==> config.mk <==
export PLATFORM = asap7
export DESIGN_NAME = bus_copy_engine_flat
export DESIGN_NICKNAME = d
export VERILOG_FILES = /design/src/rtl/bus_copy_engine_pkg.sv /design/src/rtl/bus_copy_engine_if.sv /design/src/rtl/bus_copy_engine_watchdog.sv /design/src/rtl/bus_copy_engine.sv /design/src/flat_wrapper.sv
export SDC_FILE = /design/constraint.sdc
export NUM_CORES = 1
export LEC_CHECK = 0
export ABC_AREA = 1
export ABC_CLOCK_PERIOD_IN_PS = 330
export BUFFER_PORTS_ARGS = -buffer_cell BUFx3_ASAP7_75t_R
export CAP_MARGIN = 20
export CORE_UTILIZATION = 50
export CORNER = TC
export DETAILED_ROUTE_END_ITERATION = 10
export HOLD_SLACK_MARGIN = 8.0
export PLACE_DENSITY = 0.84
export SYNTH_ARGS = -nofsm -noshare
export SYNTH_HDL_FRONTEND = slang
export SYNTH_SLANG_ARGS = --single-unit
export TNS_END_PERCENT = 1
==> constraint.sdc <==
# times in ps, capacitances in fF
create_clock -name clk -period 330 [get_ports clk]
set_clock_uncertainty 15 [all_clocks]
set_input_delay 33 -clock clk [delete_from_list [all_inputs] [get_ports clk]]
set_output_delay 33 -clock clk [all_outputs]
set_load 0.5 [all_outputs]
==> src/rtl/bus_copy_engine_pkg.sv <==
// Shared types and constants for the bus copy engine and its benches.
// The optional watchdog is enabled with the BUS_COPY_TIMEOUT_EN macro.
package bus_copy_engine_pkg;

    typedef enum logic [1:0] {
        IDLE,
        READ,
        WRITE,
        FINISH
    } copy_state_e;

    localparam int          DATA_W          = 32;
    localparam int          WORD_BYTES      = 4;
    localparam logic [31:0] ADDR_ALIGN_MASK = 32'hFFFF_FFFC;

    // On-chip block RAM window, used by benches to model the responder.
    localparam logic [31:0] RAM_BASE = 32'h0000_0000;
    localparam logic [31:0] RAM_MASK = 32'h0000_3FFF;

endpackage

==> src/rtl/bus_copy_engine_if.sv <==
// rd/wr/ready memory bus between an initiator (master) and a responder (slave).
interface bus_copy_engine_if;
    import bus_copy_engine_pkg::*;

    logic [DATA_W-1:0] bus_addr;
    logic [DATA_W-1:0] bus_wdata;
    logic [DATA_W-1:0] bus_rdata;
    logic              bus_rd;
    logic              bus_wr;
    logic              bus_ready;

    modport master (
        output bus_addr, bus_wdata, bus_rd, bus_wr,
        input  bus_rdata, bus_ready
    );

    modport slave (
        input  bus_addr, bus_wdata, bus_rd, bus_wr,
        output bus_rdata, bus_ready
    );

endinterface

==> src/rtl/bus_copy_engine_watchdog.sv <==
// Counts consecutive unacknowledged bus cycles and flags expiry; only
// instantiated when BUS_COPY_TIMEOUT_EN is defined.
module bus_watchdog #(
    parameter int TIMEOUT_CYCLES = 255
) (
    input  logic clk,
    input  logic rst_n,
    input  logic active,
    input  logic ready,
    output logic expired
);
    import bus_copy_engine_pkg::*;

    localparam int CNT_W = ($clog2(TIMEOUT_CYCLES + 1) > 8) ? $clog2(TIMEOUT_CYCLES + 1) : 8;

    logic [CNT_W-1:0] wait_count;

    // Expiry lands on the TIMEOUT_CYCLES-th consecutive waiting cycle.
    assign expired = active && !ready && (wait_count == CNT_W'(TIMEOUT_CYCLES - 1));

    always_ff @(posedge clk or negedge rst_n) begin
        if (!rst_n) begin
            wait_count <= '0;
        end else if (!active || ready || expired) begin
            wait_count <= '0;
        end else begin
            wait_count <= wait_count + 1'b1;
        end
    end

endmodule

==> src/rtl/bus_copy_engine.sv <==
// DMA copy engine: reads a word, then writes it, for word_count words.
// Define BUS_COPY_TIMEOUT_EN to abort transfers that never see bus_ready.
module bus_copy_engine
    import bus_copy_engine_pkg::*;
#(
    parameter int COUNT_W        = 16,
    parameter int TIMEOUT_CYCLES = 255
) (
    input  logic                clk,
    input  logic                rst_n,
    input  logic                start,
    input  logic [31:0]         src_addr,
    input  logic [31:0]         dst_addr,
    input  logic [COUNT_W-1:0]  word_count,
    output logic                busy,
    output logic                done,
    output logic                error,
    bus_copy_engine_if.master   bus
);

    copy_state_e        state;
    copy_state_e        next_state;
    logic [31:0]        src_cur;
    logic [31:0]        dst_cur;
    logic [COUNT_W-1:0] remaining;
    logic [31:0]        hold;
    logic               error_q;
    logic               accept;
    logic               expired;

    assign accept = (state == IDLE) && start;

`ifdef BUS_COPY_TIMEOUT_EN
    bus_watchdog #(
        .TIMEOUT_CYCLES(TIMEOUT_CYCLES)
    ) u_watchdog (
        .clk    (clk),
        .rst_n  (rst_n),
        .active ((state == READ) || (state == WRITE)),
        .ready  (bus.bus_ready),
        .expired(expired)
    );
`else
    logic unused_timeout_cfg;
    assign unused_timeout_cfg = ^TIMEOUT_CYCLES;
    assign expired = 1'b0;
`endif

    always_ff @(posedge clk or negedge rst_n) begin
        if (!rst_n) begin
            state <= IDLE;
        end else begin
            state <= next_state;
        end
    end

    // Bus outputs decode straight from state so a reset drops requests at once.
    always_comb begin
        next_state    = state;
        bus.bus_rd    = 1'b0;
        bus.bus_wr    = 1'b0;
        bus.bus_addr  = '0;
        bus.bus_wdata = '0;
        busy          = (state != IDLE);
        done          = 1'b0;
        case (state)
            IDLE: begin
                if (start) begin
                    next_state = (word_count == '0) ? FINISH : READ;
                end
            end
            READ: begin
                bus.bus_rd   = 1'b1;
                bus.bus_addr = src_cur;
                if (expired) begin
                    next_state = FINISH;
                end else if (bus.bus_ready) begin
                    next_state = WRITE;
                end
            end
            WRITE: begin
                bus.bus_wr    = 1'b1;
                bus.bus_addr  = dst_cur;
                bus.bus_wdata = hold;
                if (expired) begin
                    next_state = FINISH;
                end else if (bus.bus_ready) begin
                    next_state = (remaining == COUNT_W'(1)) ? FINISH : READ;
                end
            end
            FINISH: begin
                done       = 1'b1;
                next_state = IDLE;
            end
            default: next_state = IDLE;
        endcase
    end

    always_ff @(posedge clk or negedge rst_n) begin
        if (!rst_n) begin
            src_cur   <= '0;
            dst_cur   <= '0;
            remaining <= '0;
            hold      <= '0;
            error_q   <= 1'b0;
        end else if (accept) begin
            src_cur   <= src_addr & ADDR_ALIGN_MASK;
            dst_cur   <= dst_addr & ADDR_ALIGN_MASK;
            remaining <= word_count;
            error_q   <= 1'b0;
        end else begin
            if ((state == READ) && bus.bus_ready) begin
                hold <= bus.bus_rdata;
            end
            if ((state == WRITE) && bus.bus_ready) begin
                src_cur   <= src_cur + 32'(WORD_BYTES);
                dst_cur   <= dst_cur + 32'(WORD_BYTES);
                remaining <= remaining - 1'b1;
            end
            if (expired) begin
                error_q <= 1'b1;
            end
        end
    end

    assign error = error_q;

endmodule

==> src/flat_wrapper.sv <==
// flat-port wrapper written by rule: the top's interface ports become plain ports
module bus_copy_engine_flat import bus_copy_engine_pkg::*;
#(
    parameter int COUNT_W        = 16,
    parameter int TIMEOUT_CYCLES = 255
)
  (clk, rst_n, start, src_addr, dst_addr, word_count, busy, done, error, bus_bus_addr, bus_bus_wdata, bus_bus_rd, bus_bus_wr, bus_bus_rdata, bus_bus_ready);
  bus_copy_engine_if bus_i ();
  input  logic clk;
  input  logic rst_n;
  input  logic start;
  input  logic [31:0] src_addr;
  input  logic [31:0] dst_addr;
  input  logic [COUNT_W-1:0] word_count;
  output logic busy;
  output logic done;
  output logic error;
  output wire logic [$bits(bus_i.bus_addr)-1:0] bus_bus_addr;
  output wire logic [$bits(bus_i.bus_wdata)-1:0] bus_bus_wdata;
  output wire logic [$bits(bus_i.bus_rd)-1:0] bus_bus_rd;
  output wire logic [$bits(bus_i.bus_wr)-1:0] bus_bus_wr;
  input wire logic [$bits(bus_i.bus_rdata)-1:0] bus_bus_rdata;
  input wire logic [$bits(bus_i.bus_ready)-1:0] bus_bus_ready;
  assign bus_bus_addr = bus_i.bus_addr;
  assign bus_bus_wdata = bus_i.bus_wdata;
  assign bus_bus_rd = bus_i.bus_rd;
  assign bus_bus_wr = bus_i.bus_wr;
  assign bus_i.bus_rdata = bus_bus_rdata;
  assign bus_i.bus_ready = bus_bus_ready;
  bus_copy_engine #(.COUNT_W(COUNT_W), .TIMEOUT_CYCLES(TIMEOUT_CYCLES)) u_core (.clk(clk), .rst_n(rst_n), .start(start), .src_addr(src_addr), .dst_addr(dst_addr), .word_count(word_count), .busy(busy), .done(done), .error(error), .bus(bus_i));
endmodule
**Word-level counts from Yosys, hierarchy flattened**

Index checks and enable logic that the tools add are counted.

- Add/subtract/negate cells: 3
- Reduce and logical (&&, ||, !) cells: 9
- Equal/unequal tests: 7
- Bitwise logic cells: 1
- Mux-type cells: 18

Operator list:

| operator | number |
|---|---|
| $mux 32 | 5 |
| $add 32x3->32 const B | 2 |
| $pmux 32 s2 | 1 |
| $mux 16 | 2 |
| $eq 16x1->1 const B | 1 |
| $logic_not 16->1 | 1 |
| $sub 16x1->16 const B | 1 |
| $mux 2 | 5 |
| $pmux 2 s4 | 1 |
| $ne 2x2->1 const B | 3 |
| $eq 2x2->1 const B | 2 |
| $mux 1 | 4 |
| $reduce_bool 2->1 | 2 |
| $logic_and 1x1->1 | 3 |
| $reduce_and 3->1 | 1 |
| $eq 2x1->1 const B | 1 |
| $logic_not 2->1 | 1 |
| $reduce_and 2->1 | 1 |
| $not 1->1 | 1 |

- Input port bits: 116
- Flip-flop bits (word level): 115

**Longest topological paths before layout**

Gate-level depths: netlist of the first run.

- Depth after elaboration: 4
- Mapped depth: 9
- Gate-level depth less buffers: 8

**Least setup slack after synthesis of the first run**

OpenSTA, ideal clock, no wires.

- Path type: reg2reg
- Start: register u_core.remaining[0]
- End: register u_core.remaining[12]
- Setup time: 19.6 ps
- Arrival: 269.4 ps
- Setup slack: 26.0 ps
- Cell stages (with the launch flop): 7
- Period minus slack after synthesis: 304.0 ps
- Buffers on the path: 0
- Data required time: 295.4 ps
- Path through: DFFASRHQNx1 > NAND2x1 > NOR2x1 > NAND2x1 > NOR2x1 > XOR2x2 > AO21x1

- Longest elaborated chain between the ends: 3

RTL lines:

| item | line | RTL |
|---|---|---|
| from (decl) | bus_copy_engine.sv:25 | `logic [COUNT_W-1:0] remaining;` |
| from (signal assigned) | bus_copy_engine.sv:109 | `remaining <= word_count;` |
| from (signal assigned) | bus_copy_engine.sv:118 | `remaining <= remaining - 1'b1;` |
| $sub 16x1->16 | bus_copy_engine.sv:118 |  |
| $mux 16 | bus_copy_engine.sv:115 | `if ((state == WRITE) && bus.bus_ready) begin` |
| $mux 16 | bus_copy_engine.sv:106 | `end else if (accept) begin` |

No other way between the ends. The select of a mux whose other input is x is not followed.
A chain may end at the register's enable or synchronous reset.

**Final worst setup path of the first run**

- Start: register u_core.state[1]
- End: register u_core.src_cur[10]

- Longest elaborated chain between the ends: 3
- Elaborated cells between the ends (all ways): 6
- Those cells by class: eq/ne: 1; mux: 1; reduce/logical: 4

RTL lines:

| item | line | RTL |
|---|---|---|
| from (decl) | bus_copy_engine.sv:21 | `copy_state_e state;` |
| from (signal assigned) | bus_copy_engine.sv:53 | `state <= next_state;` |
| $eq 2x2->1 or $logic_not 2->1 (tied branches) | bus_copy_engine.sv:115, bus_copy_engine.sv:31 |  |
| $logic_and 1x1->1 (on tied branches) | bus_copy_engine.sv:115, bus_copy_engine.sv:31 |  |
| $reduce_bool 2->1 (no line) or $mux 32 (tied branches) | n/a |  |
| to (signal assigned) | bus_copy_engine.sv:107 | `src_cur <= src_addr & ADDR_ALIGN_MASK;` |
| to (signal assigned) | bus_copy_engine.sv:116 | `src_cur <= src_cur + 32'(WORD_BYTES);` |
| to (decl) | bus_copy_engine.sv:23 | `logic [31:0] src_cur;` |

Several ways; a longest one is shown, not always the timed one.

==> results of run 1 <==
-- metrics by stage --
stage / hold WS, ps / cells / area, µm²
after floorplan: -3.163 / 1072 / 124.2
after global routing: 8.218 / 1695 / 170.2
final: 8.259 / 1695 / 170.2
after global placement: 36.83 / 1340 / 142.0
after CTS: -18.51 / 1633 / 164.8
after detailed placement: 37.08 / 1340 / 142.0
-- cells by family (layout without fill, tap and decap cells) --
kind of cell    Yosys count  after routing  synth area share [%]
simple gates            369            369                 27.86
compound gates          272            272                 26.08
buf+inv                 189            700                 8.490
flops                   110            110                 34.94
xor+xnor                 19             19                 2.553
other cells               2            113               0.07330
-- registers in the layout, summed over array words and instances (netlist names) --
register / flops
u_core.hold: 32
u_core.dst_cur: 30
u_core.src_cur: 30
u_core.remaining: 16
u_core.state: 2
-- synth_stat cells (all sizes together) (2+ instances only) --
master     count  area share, %
AND2          16            1.2
NAND2        125            9.3
AO221          2           0.24
OAI21         77            7.5
OAI22          6           0.73
AO21          75            5.5
OA211          3           0.29
OR3           14            1.0
AND3          43            3.2
OR2            5           0.37
DFFASRHQN    110             35
AOI22         15            1.8
AOI21         22            2.2
OA21          11           0.94
BUF           50            3.3
AND4           2           0.17
NOR2         155             12
AO32           3           0.29
INV          139            5.2
AO22          52            5.7
XOR2          19            2.6
AOI221         2           0.34
OA22           4           0.49
NAND3          8            1.1
-- worst register-to-register path, stage by stage, from the launching register on --
cell and delay [ps]:
DFFASRHQNx1 66, BUFx3 25, BUFx3 20, NAND2x2 12
NOR2x2 23, NOR2x2 26, INVx5 34, OAI21x1 56
OAI22x1 17, BUFx2 25
-- per-layer routing --
layer	vias up	wire length [µm]
M4	97	534
M2	5974	1050
M7	-	0
M3	951	1839
M6	0	0
M5	0	85
M1	4253	-
-- repair_timing --
| item | in CTS | in global routing |
|---|---|---|
| hold buffers | 274 | 60 |
| pin swaps | 0 | 2 |
| gates resized for setup | 2 | 41 |
| endpoints found under the hold margin | 147 | 56 |
| gates cloned | 0 | 2 |
| setup buffers | 3 | 0 |
| setup endpoints to repair | 62 | 104 |
-- power by group --
group / switching (mW) / internal (mW) / leakage [nW]
combinational: 0.855 / 0.821 / 105
sequential: 0.238 / 0.656 / 18.8
clock: 0.159 / 0.0676 / 2.09
total: 1.25 / 1.54 / 126
-- worst paths after layout --
kind	slack, ps	start	cells past startpoint	endpoint
max	-3	u_core.state[1]$_DFFE_PN0P_	9	u_core.src_cur[10]$_DFFE_PN0P_
min	8	dst_addr[28]	6	u_core.dst_cur[28]$_DFFE_PN0P_
max reg2reg	-3	u_core.state[1]$_DFFE_PN0P_	9	u_core.src_cur[10]$_DFFE_PN0P_
min reg2reg	46	u_core.remaining[5]$_DFFE_PN0P_	1	u_core.remaining[5]$_DFFE_PN0P_
max in group asynchronous	198	rst_n	6	u_core.remaining[12]$_DFFE_PN0P_
min in group asynchronous	21	rst_n	6	u_core.src_cur[9]$_DFFE_PN0P_
-- cells in the final DEF (no fill, tap or decap), types with 2 or more instances in the layout --
cell type	Yosys	layout
INVx1	136	135
AOI22x1	15	15
OAI21x1	77	77
AO22x1	50	34
AND3x1	43	43
BUFx2	37	335
INVx5	0	2
OAI22x1	6	6
NAND2x2	3	3
OA21x2	11	11
OA22x2	4	4
AO32x1	3	3
AOI221x1	2	2
TIEHIx1	1	110
BUFx6f	1	9
DFFASRHQNx1	110	110
AO221x1	2	2
CKINVDCx5p33	0	2
NAND2x1	122	122
OR3x1	14	14
BUFx3	9	197
OA211x2	3	3
BUFx4	0	10
AND4x1	2	2
AOI21x1	22	22
XOR2x2	19	19
AO21x1	75	75
AO22x2	2	18
NOR2x2	3	5
AND2x2	16	16
OR2x2	5	5
NOR2x1	152	150
TIELOx1	1	3
NAND3x1	8	8
-- layout make-up --
class                           count  area (µm²)
Tie cell                          113       4.943
Clock buffer                       10      0.9914
Sequential cell                   110       41.70
Inverter                          139       6.226
Timing Repair Buffer              545       43.75
Fill cell                        1152       62.50
Multi-Input combinational cell    660       67.78
Clock inverter                      6       1.531
Tap cell                          112       3.266
==> results_dict.tcl, run 1 <==
set metrics [dict create \
    status "finished with violations" \
    violations "negative setup slack" \
    p_leak_nw 125.9 \
    netlist_area_um2 119.4 \
    io_pins 185 \
    hpwl_um 2226 \
    ys_warn_count 1 \
    gp_congestion 0.6051 \
    die_x_um 17.45 \
    period_share_pct 101.0 \
    routedWlPerCell_um 2.070 \
    ys_seq_elements 110 \
    drtIter0Drc 189 \
    initial_utilization_pct 51.29 \
    busiest_layer "M3" \
    h-tree-depth 3 \
    totalWireLength_um 3509 \
    insertion_delay_ps 73 \
    drive_gt1_share_pct 41.00 \
    cts_inserted_buffers 9 \
    via_per_inst 6.652 \
    rows 56 \
    critical-path-max-stage-delay_ps 66 \
    cp.required_ps 371 \
    port_buffers 177 \
    rsz0062_at_grt "true" \
    fin_nets 1694 \
    clk_pin_slew_ps 39 \
    tightest_slew_ps 189.0 \
    syn_inst 961 \
    area_growth_pct 42.60 \
    diodes 0 \
    die-area_um2 304.5 \
    drc 0 \
    cts_tree "built" \
    cts_buffer_depth 2 \
    hold_violations 0 \
    critPathLaunchType "flop" \
    grt_pass1_vias 10380 \
    peakVddDrop_mv 6.754 \
    grtUsagem4_pct 5.267 \
    die_h_um 17.45 \
    cts_root_buf "BUFx4" \
    core_um2 232.7 \
    slew_violations 0 \
    num_vias 11280 \
    synthFlopType "DFFASRHQNx1" \
    critPathTopFamily "buffers and inverters" \
    slew_headroom_pct 40.92 \
    fin_ws_ps -3.336 \
    path_buf_inv 4 \
    use_m2_pct 27.31 \
    crit_fanout 31 \
    crit_path_top_delay_cell "DFFASRHQNx1" \
    synth_area_per_cell_um2 0.1242 \
    synth-seq-area-share_pct 34.94 \
    drt_pass1_iterations 4 \
    grt_first_pass_wirelength_um 5099 \
    power.density_mw_per_mm2 16430 \
    worst_setup_path_end_kind "flop" \
    cts_sinks 110 \
    total_power_mw 2.796 \
    grt.total_usage_pct 12.95 \
    crit_type "flop to flop" \
    finalCriticalPeriod_ps 333.3 \
    setup_tns_ps -3.336 \
    ant_nets 0 \
    m3_usage_pct 28.33 \
    grt_overflow 0 \
    pre_cts_ws_ps 10.01 \
    grt_start_max_net_pins 64 \
    cap_violations 0 \
    hp-class "primary input to flop" \
    setup_violations 1 \
    worst_ep_arrival_time_ps 375 \
    crit_chain "BUFx3 > BUFx3 > NAND2x2 > NOR2x2 > NOR2x2 > INVx5 > OAI21x1 > OAI22x1 > BUFx2" \
    max_freq_mhz 3000 \
    async_flop_share_pct 100.0 \
    postLayoutCoreUtil_pct 73.14 \
    netlist-cell-type-count 35 \
]
Note: power is estimated with default switching activity, not from simulation.
==> run 2, diff against run 1 <==
ABC_AREA = 0   (was 1)
CAP_MARGIN = 10   (was 20)
PLACE_DENSITY = 0.85   (was 0.84)
==> results_dict.tcl, run 2 <==
set metrics [dict create \
    status "finished with violations" \
    violations "negative setup slack" \
    ys_warn_count 1 \
    tightest_slew_ps 122.9 \
    async_flop_share_pct 100.0 \
    drt_pass1_iterations 4 \
    synthAdderAreaFrac_pct 0 \
    holdWs_ps 10.66 \
    ant_nets 0 \
    netlist_top_cells_count "110 x DFFASRHQNx1, 89 x AO21x1, 83 x NOR2x1" \
    synthFlopType "DFFASRHQNx1" \
    netlist_area_um2 101.1 \
    insertion_delay_ps 70 \
    crit_type "flop to primary output" \
    fin_cells 1468 \
    drive_gt1_share_pct 51.32 \
    numPlacedInstances 1133 \
    port_buffers 177 \
    synth_simple_gate_area_share_pct 25.12 \
    r2r-start "u_core.state[1]$_DFFE_PN0P_" \
    die_x_um 16.22 \
    cts_tree "built" \
    h-tree-depth 3 \
    slew_headroom_pct 61.58 \
    synth-compound-area-share_pct 24.54 \
    place_area_um2 127.6 \
    num_vias 10400 \
    path_buf_inv 4 \
    timing.critical_path.from "u_core.state[1]$_DFFE_PN0P_" \
    slew_violations 0 \
    hpwl_um 1950 \
    initial_utilization_pct 50.90 \
    cts_buffer_depth 2 \
    io_pins 185 \
    via_per_inst 7.083 \
    layout_top_registers "u_core.hold x32, u_core.dst_cur x30, u_core.src_cur x30" \
    synth_most_common_cell "DFFASRHQNx1" \
    hold_violations 0 \
    power.density_mw_per_mm2 17420 \
    die_h_um 16.22 \
    p_leak_nw 122.8 \
    gp_congestion 0.6198 \
    grt_start_max_net_pins 54 \
    peakVddDrop_mv 5.519 \
    period_share_pct 100.5 \
    clk_pin_slew_ps 34 \
    fillers 832 \
    synth_area_leaders "DFFASRHQNx1 41%, AO21x1 7.7%, NOR2x1 7.2%" \
    synth-xor-area-share_pct 2.538 \
    syn_inst 717 \
    postLayoutCoreUtil_pct 78.18 \
    rows 52 \
    clkPwrFrac_pct 8.2 \
    r2r_slack_ps 2 \
    finalCriticalPeriod_ps 331.7 \
    cts_inserted_buffers 9 \
    top_register "u_core.hold" \
    synth_area_per_cell_um2 0.1410 \
    synth-seq-area-share_pct 41.24 \
    max_freq_mhz 3015 \
    die-area_um2 263.1 \
    reg2reg_depth 6 \
    worst_setup_path_end_kind "primary output" \
    grt.total_usage_pct 13.42 \
    cp.required_ps 282 \
    cap_violations 0 \
    final_common_cell "BUFx2" \
    area_growth_pct 53.58 \
    pre_cts_ws_ps -3.240 \
    yosys.area.top_type_share_pct 41.24 \
    cts_root_buf "BUFx4" \
    critPathLaunchType "flop" \
    netlist-cell-type-count 40 \
    p_comb_share_pct 60.6 \
    synth_comb_area_leader "simple AND/OR/NAND/NOR gates" \
    crit_path_top_delay_cell "DFFASRHQNx1" \
    fin_nets 1475 \
    routedWlPerCell_um 2.219 \
    rsz0062_at_grt "true" \
    critPathTopFamily "buffers and inverters" \
    totalWireLength_um 3258 \
    hp-class "primary input to asynchronous set/reset pin" \
    setup_violations 2 \
    yosysTopAreaCell "DFFASRHQNx1" \
    drc 0 \
    core_um2 198.6 \
    grt_pass1_vias 9177 \
    seq_power_share_pct 31.2 \
    diodes 0 \
    ys_seq_elements 110 \
    cts_sinks 110 \
    final_cell_mix "306 x BUFx2, 251 x BUFx3, 110 x DFFASRHQNx1, 110 x TIEHIx1, 89 x AO21x1" \
    worstReg2RegEnd "u_core.src_cur[26]$_DFFE_PN0P_" \
    critical-path-max-stage-delay_ps 75 \
    largest_reg_flops 32 \
    netSwitchingPower_mw 1.078 \
    fin_area_um2 155.3 \
    crit_fanout 12 \
    fin_ws_ps -1.671 \
    grt_overflow 0 \
    drtIter0Drc 247 \
    grt_first_pass_wirelength_um 4577 \
    p_sw_share_pct 39.86 \
    cell_internal_pwr_mw 1.627 \
    crit_chain "INVx2 > NAND2x2 > BUFx6f > BUFx16f > NOR2x1 > BUFx3" \
    worst_ep_arrival_time_ps 284 \
]
## run 2: cell count changes in the layout (fill, tap and decap cells not counted), moves of 30 or more
cell     previous run  this run
AND3x1             43        13
NAND2x1           122        11
BUFx3             197       251
OAI21x1            77        22
NOR2x1            150        82
OR4x1               1        37
INVx1             135        40
## run 2: per-stage QoR
stage	TNS (ps)	total power [mW]
finish	-2.267	2.705
global route	-364.2	2.777
CTS	-0.2444	2.553
detailed placement	-3.240	2.169
global placement	0	2.151
floorplan	-28.31	1.742
## run 2: how the worst max path moves through the flow
stage	endpoint	slack (ps)	cells after the start
5_1_grt	bus_bus_wdata[17]	-11	6
3_3_place_gp	u_core.dst_cur[25]$_DFFE_PN0P_	0.4	5
6_report	bus_bus_wdata[17]	-2	6
3_5_place_dp	u_core.dst_cur[25]$_DFFE_PN0P_	-3	5
2_1_floorplan	u_core.dst_cur[31]$_DFFE_PN0P_	-10	7
4_1_cts	bus_bus_addr[28]	-0.2	5
## run 2: per-layer routing
metal | up-vias | GRT usage [%] | routed length, µm
M1 | 3771 | - | -
M2 | 5419 | 29.66 | 955
M3 | 1087 | 28.30 | 1691
M4 | 121 | 4.124 | 504
M5 | 0 | 3.304 | 106
M6 | 0 | 0 | 0
M7 | - | 0 | 0
## run 2: final cells by class
class                      instances  area (µm²)  share of cell area (%)
clock inverter                     6       1.268                  0.8168
tie                              113       4.943                   3.183
timing repair buffer             579       48.03                   30.93
multi-input combinational        503       53.28                   34.31
clock buffer                      10       1.094                  0.7042
inverter                          43       1.954                   1.258
tap                              104       3.033                   1.953
sequential                       110       41.70                   26.85
## run 2: logic make-up (layout without fill, tap and decap cells)
kind of cell / count (synthesis) / after routing
xor gates and xnor gates: 16 / 16
buffers and inverters: 102 / 638
DFF: 110 / 110
other: 2 / 113
AOI/OAI and AO/OA: 218 / 218
and+or+nand+nor: 269 / 269
## run 2: power groups by stage
stage / Clock, mW / Combinational (mW) / Sequential, mW
detailed placement: 0 / 1.32 / 0.844
CTS: 0.220 / 1.50 / 0.832
global placement: 0 / 1.31 / 0.840
finish: 0.222 / 1.64 / 0.844
floorplan: 0 / 0.873 / 0.869
global route: 0.232 / 1.69 / 0.852
## run 2: what timing repair did
action,4_1_cts,5_1_grt
gates cloned,1,4
hold buffers,232,74
gates resized for setup,12,36
pin swaps,0,20
setup buffers,1,7
hold endpoints to repair,135,48
endpoints found under the setup margin,66,79
## run 2: worst min-delay path, cell delays in order
cell    delay (ps)
BUFx2           13
BUFx2           16
BUFx2           16
BUFx3           17
BUFx6f          35
==> run 3, diff against run 2 <==
CORE_UTILIZATION = 56   (was 50)
PLACE_DENSITY = 0.92   (was 0.85)
==> results_dict.tcl, run 3 (synthesized netlist as in run 2, its figures left out) <==
set metrics [dict create \
    drt_pass1_iterations 4 \
    cts_buffer_depth 2 \
    insertion_delay_ps 72 \
    critical-path-max-stage-delay_ps 70 \
    peakVddDrop_mv 6.750 \
    grt_start_max_net_pins 65 \
    slew_headroom_pct 38.53 \
    drtIter0Drc 423 \
    setup_violations 35 \
    hpwl_um 1929 \
    max_freq_mhz 2945 \
    slew_violations 0 \
    critPathLaunchType "flop" \
    crit_chain "OR5x1 > OR4x1 > BUFx3 > OR4x1 > AO32x1 > AO21x1" \
    initial_utilization_pct 57.07 \
    path_buf_inv 1 \
    io_pins 185 \
    clk_pin_slew_ps 36 \
    largest_reg_flops 32 \
    rows 49 \
    grt_overflow 0 \
    cts_inserted_buffers 9 \
    violations "negative setup slack" \
    h-tree-depth 3 \
    drive_gt1_share_pct 50.74 \
    cell_internal_pwr_mw 1.611 \
    postLayoutCoreUtil_pct 87.12 \
    layout_top_registers "u_core.hold x32, u_core.dst_cur x30, u_core.src_cur x30" \
    period_share_pct 102.9 \
    port_buffers 177 \
    hp-class "primary input to flop" \
    ant_nets 0 \
    netSwitchingPower_mw 1.129 \
    p_sw_share_pct 41.19 \
    seq_power_share_pct 31.2 \
    fin_ws_ps -9.520 \
    diodes 0 \
    finalCriticalPeriod_ps 339.5 \
    tightest_slew_ps 196.7 \
    die-area_um2 238.3 \
    final_cell_mix "310 x BUFx2, 244 x BUFx3, 110 x DFFASRHQNx1, 110 x TIEHIx1, 89 x AO21x1" \
    worst_setup_path_end_kind "flop" \
    rsz0062_at_grt "true" \
    fillers 574 \
    totalWireLength_um 3599 \
    clkPwrFrac_pct 8.5 \
    via_per_inst 7.580 \
    crit_top_cell "OR4x1" \
    top_register "u_core.hold" \
    worst_ep_arrival_time_ps 392 \
    multi_input_area_um2 52.94 \
    fin_nets 1469 \
    core_um2 177.2 \
    regArea_um2 41.70 \
    cp.required_ps 382 \
    routedWlPerCell_um 2.472 \
    crit_path_top_delay_cell "DFFASRHQNx1" \
    num_vias 11040 \
    grt_pass1_vias 9454 \
    crit_type "flop to flop" \
    gp_congestion 0.6111 \
    area_growth_pct 52.66 \
    power.density_mw_per_mm2 17750 \
    cap_violations 0 \
    p_leak_nw 121.3 \
    cts_tree "built" \
    final_common_cell "BUFx2" \
    drc 0 \
    die_h_um 15.44 \
    p_comb_share_pct 60.3 \
    hold_violations 0 \
    grt.total_usage_pct 16.16 \
    fin_area_um2 154.4 \
    cts_sinks 110 \
    die_x_um 15.44 \
    status "finished with violations" \
    crit_fanout 5 \
    cts_root_buf "BUFx4" \
    critPathTopFamily "simple AND/OR/NAND/NOR gates" \
    grt_first_pass_wirelength_um 4975 \
    place_area_um2 126.8 \
]
run 3: path summary, 6_finish.rpt:
path | slack (ps) | start | depth (start not counted) | endpoint
max reg2reg | -10 | u_core.dst_cur[5]$_DFFE_PN0P_ | 6 | u_core.dst_cur[24]$_DFFE_PN0P_
max | -10 | u_core.dst_cur[5]$_DFFE_PN0P_ | 6 | u_core.dst_cur[24]$_DFFE_PN0P_
min | 10 | src_addr[2] | 5 | u_core.src_cur[2]$_DFFE_PN0P_
min in group asynchronous | 20 | rst_n | 6 | u_core.dst_cur[29]$_DFFE_PN0P_
min reg2reg | 42 | u_core.src_cur[31]$_DFFE_PN0P_ | 1 | u_core.src_cur[31]$_DFFE_PN0P_
max in group asynchronous | 190 | rst_n | 6 | u_core.remaining[8]$_DFFE_PN0P_
run 3: metal layers:
layer | part of all wire (%) | routed length [µm] | global-route usage (%)
M7 | 0 | 0 | 0
M6 | 0 | 0 | 0
M5 | 5.8 | 208 | 5.083
M4 | 17 | 624 | 4.630
M3 | 51 | 1845 | 34.81
M2 | 26 | 921 | 34.06
run 3: timing repair:
action / CTS / global route
setup buffers: 1 / 8
resized for setup: 16 / 16
endpoints found under the setup margin: 62 / 75
pin swaps: 0 / 11
hold buffers: 229 / 81
gates cloned: 1 / 2
endpoints found under the hold margin: 150 / 49
run 3: worst register-to-register path, stage delays in order (launching register included):
cell and delay [ps]:
DFFASRHQNx1 70, OR5x1 61, OR4x1 57, BUFx3 34, OR4x1 44, AO32x1 32, AO21x1 23
run 3: layout make-up:
cell class	count	area share [%]
Clock buffer	9	0.5951
Clock inverter	7	1.086
Inverter	43	1.256
Multi-Input combinational cell	503	34.30
Sequential cell	110	27.01
Tap cell	98	1.851
Tie cell	113	3.202
Timing Repair Buffer	573	30.70
run 3: stage by stage:
| step | hold WS, ps | worst slack, ps | setup TNS [ps] | instances | total power [mW] |
|---|---|---|---|---|---|
| 2_1_floorplan | -3.163 | -10.06 | -28.31 | 828 | 1.742 |
| 3_3_place_gp | 41.05 | 9.508 | 0 | 1118 | 2.136 |
| 3_5_place_dp | 40.54 | 6.916 | 0 | 1118 | 2.158 |
| 4_1_cts | -24.92 | -0.7751 | -6.014 | 1365 | 2.562 |
| 5_1_grt | 6.494 | -14.58 | -360.5 | 1456 | 2.795 |
| 6_report | 9.723 | -9.520 | -110.9 | 1456 | 2.740 |
run 3: power by group through the flow:
| stage | clock, mW | sequential (mW) | combinational [mW] |
|---|---|---|---|
| floorplan | 0 | 0.869 | 0.873 |
| global placement | 0 | 0.845 | 1.29 |
| detailed placement | 0 | 0.848 | 1.31 |
| CTS | 0.225 | 0.837 | 1.50 |
| global route | 0.239 | 0.862 | 1.69 |
| finish | 0.232 | 0.856 | 1.65 |
